### config.mk
export PLATFORM = ihp-sg13g2
export DESIGN_NAME = nasti_ddrx_req_splitter
export DESIGN_NICKNAME = d
export VERILOG_FILES = /design/src/rtl/nasti_ddrx_req_splitter.sv
export SDC_FILE = /design/constraint.sdc
export NUM_CORES = 1
export LEC_CHECK = 0
export BUFFER_PORTS_ARGS = -buffer_cell sg13g2_buf_2
export CAP_MARGIN = 5
export CORE_ASPECT_RATIO = 1.4
export CORE_MARGIN = 30
export CORE_UTILIZATION = 50
export DETAILED_ROUTE_END_ITERATION = 6
export PLACE_DENSITY = 0.8
export SYNTH_ARGS = -nofsm -noshare
export SYNTH_HDL_FRONTEND = slang
export SYNTH_SLANG_ARGS = --single-unit
### constraint.sdc
create_clock -name core_clk -period 1.55 [get_ports core_clk]
set_clock_uncertainty 0.15 [all_clocks]
set_input_delay 0.0775 -clock core_clk [delete_from_list [all_inputs] [get_ports core_clk]]
set_output_delay 0.0775 -clock core_clk [all_outputs]
set_load 0.02 [all_outputs]
### src/rtl/nasti_ddrx_req_splitter.sv
// Pops NASTI AR/AW burst descriptors (round-robin), maps the byte address onto
// DDR bank/row/column and issues one column command per beat to the scheduler.
module nasti_ddrx_req_splitter #(
    parameter int C_NASTI_ID_WIDTH   = 9,
    parameter int C_NASTI_ADDR_WIDTH = 32,
    parameter int C_NASTI_DATA_WIDTH = 64,
    parameter int C_ROW_WIDTH        = 16,
    parameter int C_BANK_WIDTH       = 3,
    parameter int C_COL_WIDTH        = 10
) (
    input  logic                          core_clk,
    input  logic                          core_arst,
    input  logic [1:0]                    add_map,
    input  logic                          rempty_ar,
    output logic                          rinc_ar,
    input  logic [C_NASTI_ID_WIDTH-1:0]   ar_id,
    input  logic [C_NASTI_ADDR_WIDTH-1:0] ar_addr,
    input  logic [7:0]                    ar_len,
    input  logic                          rempty_aw,
    output logic                          rinc_aw,
    input  logic [C_NASTI_ID_WIDTH-1:0]   aw_id,
    input  logic [C_NASTI_ADDR_WIDTH-1:0] aw_addr,
    input  logic [7:0]                    aw_len,
    output logic                          cmd_valid,
    input  logic                          cmd_ready,
    output logic                          cmd_write,
    output logic [C_NASTI_ID_WIDTH-1:0]   cmd_id,
    output logic [C_BANK_WIDTH-1:0]       cmd_bank,
    output logic [C_ROW_WIDTH-1:0]        cmd_row,
    output logic [C_COL_WIDTH-1:0]        cmd_col,
    output logic                          cmd_last,
    output logic                          busy
);
    localparam int OFS   = $clog2(C_NASTI_DATA_WIDTH / 8);
    localparam int BEATW = C_NASTI_ADDR_WIDTH - OFS;

    typedef enum logic [1:0] {IDLE, RD_BURST, WR_BURST} state_t;

    state_t                      state_q, state_d;
    logic [C_NASTI_ID_WIDTH-1:0] id_q, id_d;
    logic [C_BANK_WIDTH-1:0]     bank_q, bank_d;
    logic [C_ROW_WIDTH-1:0]      row_q, row_d;
    logic [C_COL_WIDTH-1:0]      col_q, col_d;
    logic [7:0]                  rem_q, rem_d;
    logic                        write_q, write_d;
    logic                        last_wr_q, last_wr_d;
    logic                        hold_q, hold_d;

    logic                          pick_ar, pick_aw;
    logic [C_NASTI_ADDR_WIDTH-1:0] pop_addr;
    logic [BEATW-1:0]              a_beat;
    logic [C_BANK_WIDTH-1:0]       map_bank;
    logic [C_ROW_WIDTH-1:0]        map_row;
    logic                          unused_ofs;

    assign pop_addr   = pick_aw ? aw_addr : ar_addr;
    assign a_beat     = pop_addr[C_NASTI_ADDR_WIDTH-1:OFS];
    assign unused_ofs = ^pop_addr[OFS-1:0];

    always_comb begin
        map_bank = a_beat[C_COL_WIDTH +: C_BANK_WIDTH];
        map_row  = a_beat[C_COL_WIDTH+C_BANK_WIDTH +: C_ROW_WIDTH];
        if (add_map == 2'd1) begin
            map_row  = a_beat[C_COL_WIDTH +: C_ROW_WIDTH];
            map_bank = a_beat[C_COL_WIDTH+C_ROW_WIDTH +: C_BANK_WIDTH];
        end
    end

    // hold_q enforces the dead cycle between the last beat and the next pop.
    always_comb begin
        pick_ar = 1'b0;
        pick_aw = 1'b0;
        if (state_q == IDLE && !hold_q) begin
            if (!rempty_ar && (rempty_aw || last_wr_q))
                pick_ar = 1'b1;
            else if (!rempty_aw)
                pick_aw = 1'b1;
        end
    end

    always_comb begin
        state_d   = state_q;
        id_d      = id_q;
        bank_d    = bank_q;
        row_d     = row_q;
        col_d     = col_q;
        rem_d     = rem_q;
        write_d   = write_q;
        last_wr_d = last_wr_q;
        hold_d    = 1'b0;
        unique case (state_q)
            IDLE: begin
                if (pick_ar || pick_aw) begin
                    state_d = pick_aw ? WR_BURST : RD_BURST;
                    write_d = pick_aw;
                    id_d    = pick_aw ? aw_id : ar_id;
                    rem_d   = pick_aw ? aw_len : ar_len;
                    col_d   = a_beat[C_COL_WIDTH-1:0];
                    bank_d  = map_bank;
                    row_d   = map_row;
                end
            end
            RD_BURST, WR_BURST: begin
                if (cmd_ready) begin
                    if (rem_q == 8'd0) begin
                        state_d   = IDLE;
                        hold_d    = 1'b1;
                        last_wr_d = (state_q == WR_BURST);
                    end else begin
                        col_d = col_q + 1'b1;
                        rem_d = rem_q - 8'd1;
                    end
                end
            end
            default: state_d = IDLE;
        endcase
    end

    // last_wr_q resets to 1 so the first contested grant goes to the read side.
    always_ff @(posedge core_clk or posedge core_arst) begin
        if (core_arst) begin
            state_q   <= IDLE;
            id_q      <= '0;
            bank_q    <= '0;
            row_q     <= '0;
            col_q     <= '0;
            rem_q     <= '0;
            write_q   <= 1'b0;
            last_wr_q <= 1'b1;
            hold_q    <= 1'b0;
        end else begin
            state_q   <= state_d;
            id_q      <= id_d;
            bank_q    <= bank_d;
            row_q     <= row_d;
            col_q     <= col_d;
            rem_q     <= rem_d;
            write_q   <= write_d;
            last_wr_q <= last_wr_d;
            hold_q    <= hold_d;
        end
    end

    assign rinc_ar   = pick_ar;
    assign rinc_aw   = pick_aw;
    assign busy      = (state_q != IDLE);
    assign cmd_valid = busy;
    assign cmd_write = write_q;
    assign cmd_id    = id_q;
    assign cmd_bank  = bank_q;
    assign cmd_row   = row_q;
    assign cmd_col   = col_q;
    assign cmd_last  = busy && (rem_q == 8'd0);

endmodule

# Word level (Yosys, flattened, before mapping)
# Index checks and enable logic that the tools add are counted.
# op_classes
addsub,2
n_eq_ne,7
muxes,26
n_reduce_logical,16
# ops
op,count
two-way mux 32 bit,1
two-way mux 8 bit,4
two-way mux 10 bit,3
case mux 10 bit (2 select lines),1
two-way mux 16 bit,1
case mux 8 bit (2 select lines),1
adder 10 x 1 -> 10 bit (second input constant),1
two-way mux 9 bit,1
zero test 8 bit,1
two-way mux 1 bit,8
two-way mux 2 bit,4
subtractor 8 x 1 -> 8 bit (second input constant),1
inequality test 2 bit (second input constant),3
AND reduction 3 bit,2
equality test 2 x 1 -> 1 bit (second input constant),2
case mux 2 bit (2 select lines),1
AND reduction 4 bit,1
nonzero test 2 bit,2
logical AND 1 bit,3
two-way mux 3 bit,1
equality test 2 bit (second input constant),1
zero test 1 bit,2
zero test 2 bit,1
logical OR 1 bit,2
other kinds (3),3
# word_totals
reg_bits,51
out_inout_bits,44
wordCells,60

# Depth between registers and ports, before layout
# Gate-level depths: netlist of run 1.
# logic_depth
ltp_word,7
depth_mapped,8

# Worst setup path before layout of run 1
# Ideal clock, no wire load.
# synth_path
kind,register -> register
from,register state_q[0]
to,"register bank_q[2], in the netlist cmd_bank[2]"
setup_time_ns,0.122
t_arrival_ns,1.017
required_ns,1.278
setup_slack_ns,0.261
path_stages_with_launch,8
n_path_buf,2
synth_period_minus_slack_ns,1.289
cell_sequence,dfrbpq_1 > buf_8 > nor4_2 > nand2_2 > inv_8 > buf_16 > mux4_1 > mux2_1
# synth_via
elab_chain_len,5
word_cells_on_any_way,8
classes_between,4 x mux; 4 x reduce/logical
# synth_lines
element,line,source
from (decl),39,"state_t state_q, state_d;"
from (signal assigned),132,state_q <= state_d;
zero test 2 bit (*),"73, 91",
logical AND 1 bit,73,if (state_q == IDLE && !hold_q) begin
two-way mux 1 bit,73,
two-way mux 32 bit / logical OR 1 bit (equally long branches),"56, 93",
two-way mux 3 bit / AND reduction 2 bit (equally long branches),n/a,
to (signal assigned),134,bank_q <= bank_d;
to (decl),41,"logic [C_BANK_WIDTH-1:0] bank_q, bank_d;"
# Mark *: on every way between the ends. The rest lies on a longest branch, timed or not.
# A chain may end at the register's enable or synchronous reset.

# Final worst setup path of run 1
# layout_path
from,register state_q[0]
to,"register id_q[3], in the netlist cmd_id[3]"
# layout_via
elab_chain_len,5
word_cells_on_any_way,7
classes_between,3 x mux; 4 x reduce/logical
# layout_lines
element,line,source
zero test 2 bit (*),"73, 91",
logical AND 1 bit,73,
two-way mux 1 bit,73,
logical OR 1 bit,93,if (pick_ar || pick_aw) begin
AND reduction 2 bit (no source line),n/a,
to (signal assigned),133,id_q <= id_d;
to (decl),40,"logic [C_NASTI_ID_WIDTH-1:0] id_q, id_d;"
# Marks and branches as above.

==> results of run 1 <==
[power by group]
group	internal, uW	switching, uW
Sequential	2670	285
Combinational	1470	1590
Clock	224	286
[registers in the layout, indices dropped and copies added, names as in the netlist]
| signal | flops |
|---|---|
| cmd_col | 10 |
| rem_q | 8 |
| cmd_write | 1 |
| cmd_row | 16 |
| state_q | 2 |
| last_wr_q | 1 |
| cmd_id | 9 |
| hold_q | 1 |
| cmd_bank | 3 |
[worst min-delay path: cells and delay by family]
kind                   cells  cell delay (ps)
muxes                      1               90
AOI/OAI and AO/OA          1               80
buffers and inverters      1               50
and+or+nand+nor            1               40
[cell type report]
cell class                 instances  area [sq um]
multi-input combinational        200          2770
fill                             481          3200
clock inverter                     5          27.2
sequential                        51          2500
inverter                          22           132
clock buffer                       9           131
timing repair buffer             231          2430
[cell usage after synthesis, drive strengths merged]
library cell / n
a21o: 4
a21oi: 14
a221oi: 6
a22oi: 16
and2: 5
and3: 8
buf: 20
dfrbpq: 51
inv: 22
mux2: 27
mux4: 19
nand2: 8
nand2b: 4
nand3: 6
nand3b: 1
nand4: 1
nor2: 19
nor2b: 2
nor3: 7
nor4: 4
o21ai: 42
or2: 3
or3: 2
or4: 1
xor2: 1
[metrics by stage]
stage / setup slack, ps / hold WS, ps
final: 20.2 / 15.7
after global routing: -39.4 / 4.08
after CTS: 21.7 / 3.52
after detailed placement: 83.8 / 111
after global placement: 109 / 105
after floorplan: 222 / 27.0
[logic make-up (layout without fill, tap and decap cells)]
logic type | Yosys count | in the layout | share of synthesized area
buf+inv | 42 | 267 | 0.0747
xor+xnor | 1 | 1 | 0.00255
compound gates | 82 | 82 | 0.145
mux | 46 | 46 | 0.213
simple gates | 71 | 71 | 0.125
flops | 51 | 51 | 0.439
[worst paths after layout]
path | end | slack [ps] | depth (start not counted)
setup reg to reg | cmd_id[3]$_DFFE_PP0P_ | 20 | 6
hold reg to reg | cmd_write$_DFFE_PP0P_ | 150 | 2
min in group asynchronous | cmd_row[1]$_DFFE_PP0P_ | 40 | 2
setup / recovery | cmd_id[3]$_DFFE_PP0P_ | 20 | 6
hold / removal | rem_q[4]$_DFFE_PP0P_ | 20 | 4
max in group asynchronous | cmd_write$_DFFE_PP0P_ | 770 | 4
[metal layers]
layer,GRT usage,part of all wire
Metal5,0,0.00018
Metal2,0.212,0.53
Metal4,0.00298,0.052
Metal3,0.116,0.42
[timing repair]
action	CTS	global route
endpoints found under the setup margin	0	4
hold endpoints to repair	27	0
hold buffers	46	0
resized for setup	0	2
setup buffers	0	1
[layout by cell type, fill, tap and decap left out, types with 2 or more instances in the layout]
cell and instances:
sg13g2_nor2_1 18, sg13g2_and2_1 5, sg13g2_inv_1 26, sg13g2_a221oi_1 6
sg13g2_buf_2 147, sg13g2_nor2b_1 2, sg13g2_nor3_2 3, sg13g2_and3_1 8
sg13g2_nor4_2 3, sg13g2_nand2b_1 3, sg13g2_a21o_1 4, sg13g2_dlygate4sd3_1 46
sg13g2_mux2_1 27, sg13g2_or3_1 2, sg13g2_o21ai_1 42, sg13g2_a21oi_1 13
sg13g2_nand3_1 6, sg13g2_buf_1 32, sg13g2_nor3_1 4, sg13g2_nand2_1 7
sg13g2_buf_4 12, sg13g2_mux4_1 19, sg13g2_dfrbpq_1 50, sg13g2_a22oi_1 16
sg13g2_buf_8 3, sg13g2_or2_1 3
==> metrics.md, run 1 <==
| Metric | Value |
|---|---|
| Worst Path Arrival | 1500 ps |
| Worst setup startpoint | state_q[0]$_DFFE_PP0P_ |
| Number of CTS-inserted buffers | 9 |
| Number of buffers and inverters on the critical path | 2 |
| Synth area leader | sg13g2_dfrbpq_1 |
| Post-layout total power | 6540 uW |
| Proportion of layout cells with a drive suffix above 1 | 0.336 |
| Leading cell types by total area after synthesis | sg13g2_dfrbpq_1, sg13g2_mux4_1, sg13g2_mux2_1 |
| Total Routing Usage GR | 0.0800 |
| Portion of synthesized cell area occupied by the leading cell type | 0.439 |
| Via Count | 3214 |
| Die height | 186 um |
| Final weighted congestion of routability-driven global placement | 0.595 |
| Diode insertion count for antenna repair | 0 |
| Largest vdd supply drop | 8360 uV |
| CTS Buffer Depth | 2 |
| WL Metal2 | 8800 um |
| Post-synthesis cell area | 5690 sq um |
| Max FO, Critical Path | 7 |
| WP data required | 1530 ps |
| Clock-pin slew on the worst setup and hold paths | 50 ps |
| Final core utilization | 0.714 |
| Initial core utilization | 0.508 |
| FF+latch count, synth | 51 |
| CTS H-tree depth | 3 |
| Metal4 wire len | 863 um |
| Number of tap instances | 0 |
| Number of top-level pins | 149 |
| Non-filler instance count after layout | 518 |
| Clock latency on the worst-skew pair | 240 ps |
| Slowest cell on the critical path | sg13g2_dlygate4sd3_1 |
| Endpoint class of the critical path | flop |
| Fraction of the yosys area taken by sequential cells | 0.439 |
| Detail Route Metal3 WL | 6930 um |
| Average footprint of a synthesized cell | 19.4 sq um |
| Area of the core | 11200 sq um |
| Master cell of the clock root buffer | sg13g2_buf_4 |
| Average wire length per cell after detail routing | 32.0 um |
| # port buffers | 142 |
| Drt total wl | 16600 um |
| Crit path time final | 1530 ps |
| Net count after synthesis | 398 |
| Horizontal die dimension | 150 um |
| Setup-violating endpoint count in the final report | 0 |
| Hold path startpoint | aw_len[4] |
| Hold Crit Class | in -> reg |
| Run status | finished, final reports clean |
| Final Hold Violating Endpoints | 0 |
| Cell class contributing the biggest share of worst-path delay | buffers and inverters |
| Die Footprint | 28000 sq um |
| Antenna violation net count after detailed routing | 0 |
| Max stage delay on crit path | 400 ps |
| Maximum capacitance violations | 0 |
| Library cells used by synthesis | 35 |
| Initial antenna violation count | 0 |
| Global-route congestion overflow total | 0 |
| Headroom to the max-slew limit | 0.849 |
| Number of remaining DRC errors | 0 |
| Area after detailed placement | 7060 sq um |
| Crit path cell chain | or3_1 -> nor3_2 -> buf_1 -> a22oi_1 -> o21ai_1 -> dlygate4sd3_1 |
| Total negative setup slack | 0 ps |
| CTS tree | built |
| Initial detailed-routing violation count | 168 |
| Power per standard cell area | 818 nW/um^2 |
| Number of global-route vias before repair | 3151 |
| Area of all placed cells without fillers | 7990 sq um |
| Nets | 620 |
| Growth of design area from synthesis to finish | 40.6% |
| Number of max-fanout violations in the final report | 0 |
| Number of placed instances, taps included | 457 |
| Max-slew violation count | 0 |
| Vias per cell | 6.20 |
| Crit Reg-Reg Startpoint | state_q[0]$_DFFE_PP0P_ |
| Static leakage power | 0.273 uW |
| Number of sinks on the clock net | 51 |
| Detailed-router iteration count before antenna repair | 4 |
| Worst Max-Slew Pin Slew | 380 ps |
| First-pass GRT wire length | 23700 um |
| Synthesized instance count | 293 |
| Number of warnings reported in the yosys synthesis log | 1 |
| Period utilization | 0.987 |
| Critical path startpoint category | flop |
| Hpwl dp | 12700 um |
| Start-to-end type of the worst setup path | reg -> reg |
| Site Rows | 33 |
| Pin count of the biggest net entering global routing | 9 |
| Maximum clock rate | 654 MHz |
No activity file was read; power rests on OpenSTA's default activity.
==> run 2, diff against run 1 <==
CORE_UTILIZATION = 54   (was 50)
PLACE_DENSITY = 0.86   (was 0.8)
clock period = 2 ns   (was 1.55 ns; I/O delays follow)
==> run 2 against run 1 <==
Compared with the run above:
- register-to-register slack better by 90 ps
- highest routed layer is now Metal4
- sequential cell count is the same
- largest power group unchanged
- maximum frequency decreased by 19%
- largest cell class unchanged
- sequential power down 22%
- cell area shrank 5.7%
- critical endpoint is now cmd_id[1]$_DFFE_PP0P_
==> metrics.md, run 2 (synthesized netlist as in run 1, its figures left out) <==
| Metric | Value |
|---|---|
| Setup-violating endpoint count in the final report | 0 (unchanged) |
| Worst Max-Slew Pin Slew | 354 ps (was 380 ps) |
| Hold Crit Class | in -> reg (unchanged) |
| Period utilization | 0.946 (was 0.987) |
| Master cell of the clock root buffer | sg13g2_buf_4 (unchanged) |
| Area occupied by registers | 2500 sq um (about the same) |
| Area of combinational cells with multiple inputs | 2760 sq um (was 2770 sq um) |
| Number of remaining DRC errors | 0 (unchanged) |
| Cell class contributing the biggest share of worst-path delay | buffers and inverters (unchanged) |
| Post-layout total power | 5070 uW (was 6540 uW) |
| CTS tree | built (unchanged) |
| Largest vdd supply drop | 5080 uV (was 8360 uV) |
| Max-slew violation count | 0 (unchanged) |
| Proportion of layout cells with a drive suffix above 1 | 0.333 (was 0.336) |
| Vias per cell | 6.12 (was 6.20) |
| Slowest cell on the critical path | sg13g2_dlygate4sd3_1 (unchanged) |
| Nets | 591 (was 620) |
| Crit path time final | 1890 ps (was 1530 ps) |
| Endpoint class of the critical path | flop (unchanged) |
| Static leakage power | 0.243 uW (was 0.273 uW) |
| Initial antenna violation count | 0 (unchanged) |
| CTS H-tree depth | 3 (unchanged) |
| Site Rows | 32 (was 33) |
| # port buffers | 142 (unchanged) |
| Via Count | 2992 (was 3214) |
| Number of sinks on the clock net | 51 (unchanged) |
| Die Footprint | 26600 sq um (was 28000 sq um) |
| Hpwl dp | 12500 um (was 12700 um) |
| Number of buffers and inverters on the critical path | 3 (was 2) |
| Highest-count cells in the layout ignoring fill and taps | sg13g2_buf_2, sg13g2_dfrbpq_1, sg13g2_o21ai_1 (was sg13g2_buf_2, sg13g2_dfrbpq_1, sg13g2_dlygate4sd3_1) |
| Total negative setup slack | 0 ps (unchanged) |
| Number of post-CTS setup repair buffers | 0 (unchanged) |
| Setup repair after global routing missed its margin | no |
| Final Hold Violating Endpoints | 0 (unchanged) |
| Number of global-route vias before repair | 3041 (was 3151) |
| Number of tap instances | 0 (unchanged) |
| Clock-pin slew on the worst setup and hold paths | 50 ps (about the same) |
| Worst Path Arrival | 1860 ps (was 1500 ps) |
| Fillers | 455 (was 481) |
| Maximum capacitance violations | 0 (unchanged) |
| CTS Buffer Depth | 2 (unchanged) |
| Clock latency on the worst-skew pair | 230 ps (was 240 ps) |
| Number of hold-repair buffers added at the cts stage | 28 (was 46) |
| Die height | 181 um (was 186 um) |
| Most common cell after layout, fill and taps aside | sg13g2_buf_2 (unchanged) |
| Run status | finished, final reports clean (unchanged) |
| Average wire length per cell after detail routing | 31.6 um (was 32.0 um) |
| Max stage delay on crit path | 400 ps (about the same) |
| Growth of design area from synthesis to finish | 32.5% (was 40.6%) |
| Cts repair resizes | 0 (unchanged) |
| Detailed-router iteration count before antenna repair | 4 (unchanged) |
| Headroom to the max-slew limit | 0.859 (was 0.849) |
| Non-filler instance count after layout | 489 (was 518) |
| Start-to-end type of the worst setup path | reg -> reg (unchanged) |
| Diode insertion count for antenna repair | 0 (unchanged) |
| Global-route congestion overflow total | 0 (unchanged) |
| Area of the core | 10500 sq um (was 11200 sq um) |
| Number of top-level pins | 149 (unchanged) |
| Final core utilization | 0.721 (was 0.714) |
| Reg2Reg Setup Slack | 110 ps (was 20 ps) |
| Maximum clock rate | 529 MHz (was 654 MHz) |
| First-pass GRT wire length | 22500 um (was 23700 um) |
| Final weighted congestion of routability-driven global placement | 0.605 (was 0.595) |
| Number of CTS-inserted buffers | 9 (unchanged) |
| Total Routing Usage GR | 0.0771 (was 0.0800) |
| Flip-flop count of the largest register, all copies and words added | 16 (unchanged) |
| Crit path cell chain | buf_1 -> or3_1 -> nor3_1 -> buf_1 -> a22oi_1 -> o21ai_1 -> dlygate4sd3_1 (was or3_1 -> nor3_2 -> buf_1 -> a22oi_1 -> o21ai_1 -> dlygate4sd3_1) |
| Initial core utilization | 0.544 (was 0.508) |
| Number of placed instances, taps included | 447 (was 457) |
| Initial detailed-routing violation count | 208 (was 168) |
| Cell occurring most often along the worst timing path | sg13g2_buf_1 |
| Horizontal die dimension | 147 um (was 150 um) |
| Number of max-fanout violations in the final report | 0 (unchanged) |
| Drt total wl | 15400 um (was 16600 um) |
| Power per standard cell area | 673 nW/um^2 (was 818 nW/um^2) |
| Critical path startpoint category | flop (unchanged) |
| WP data required | 1970 ps (was 1530 ps) |
| Pin count of the biggest net entering global routing | 9 (unchanged) |
| Max FO, Critical Path | 8 (was 7) |
| Antenna violation net count after detailed routing | 0 (unchanged) |
## run 2: final cells by class
cell class,instances,share of cell area
clock inverters,5,0.00361
flip-flops and latches,51,0.332
repair buffers,202,0.263
clock buffers,9,0.0173
inverters,22,0.0176
multi-input cells,200,0.367
## run 2: metrics by stage
step	hold slack (ps)	worst slack, ps	instance area (sq um)
3_5_place_dp	131	314	6920
6_report	21.6	108	7530
5_1_grt	1.86	42.5	7530
3_3_place_gp	127	364	6920
2_1_floorplan	49.5	650	5690
4_1_cts	0.726	164	7530
## run 2: worst min-delay path, stage by stage
cell and delay, ps:
sg13g2_buf_2 50, sg13g2_nand2_1 40, sg13g2_nand3_1 50, sg13g2_a21o_1 100
## run 2: final timing paths
kind,from,end,depth (start not counted)
max,state_q[0]$_DFFE_PP0P_,cmd_id[1]$_DFFE_PP0P_,7
min,ar_len[2],rem_q[2]$_DFFE_PP0P_,4
max reg2reg,state_q[0]$_DFFE_PP0P_,cmd_id[1]$_DFFE_PP0P_,7
min reg2reg,cmd_col[5]$_DFFE_PP0P_,cmd_col[5]$_DFFE_PP0P_,2
max in group asynchronous,core_arst,cmd_col[7]$_DFFE_PP0P_,4
min in group asynchronous,core_arst,cmd_bank[2]$_DFFE_PP0P_,2
## run 2: routing by layer
metal | global-route usage | vias up | wire (um)
Metal1 | - | 1532 | -
Metal2 | 0.209 | 1361 | 8190
Metal3 | 0.110 | 99 | 6480
Metal4 | 0 | 0 | 777
Metal5 | 0 | - | 0
## run 2: report_power, final
group	total, uW	switching, uW	internal [uW]
clock	388	214	173
sequential	2300	227	2070
combinational	2390	1230	1160
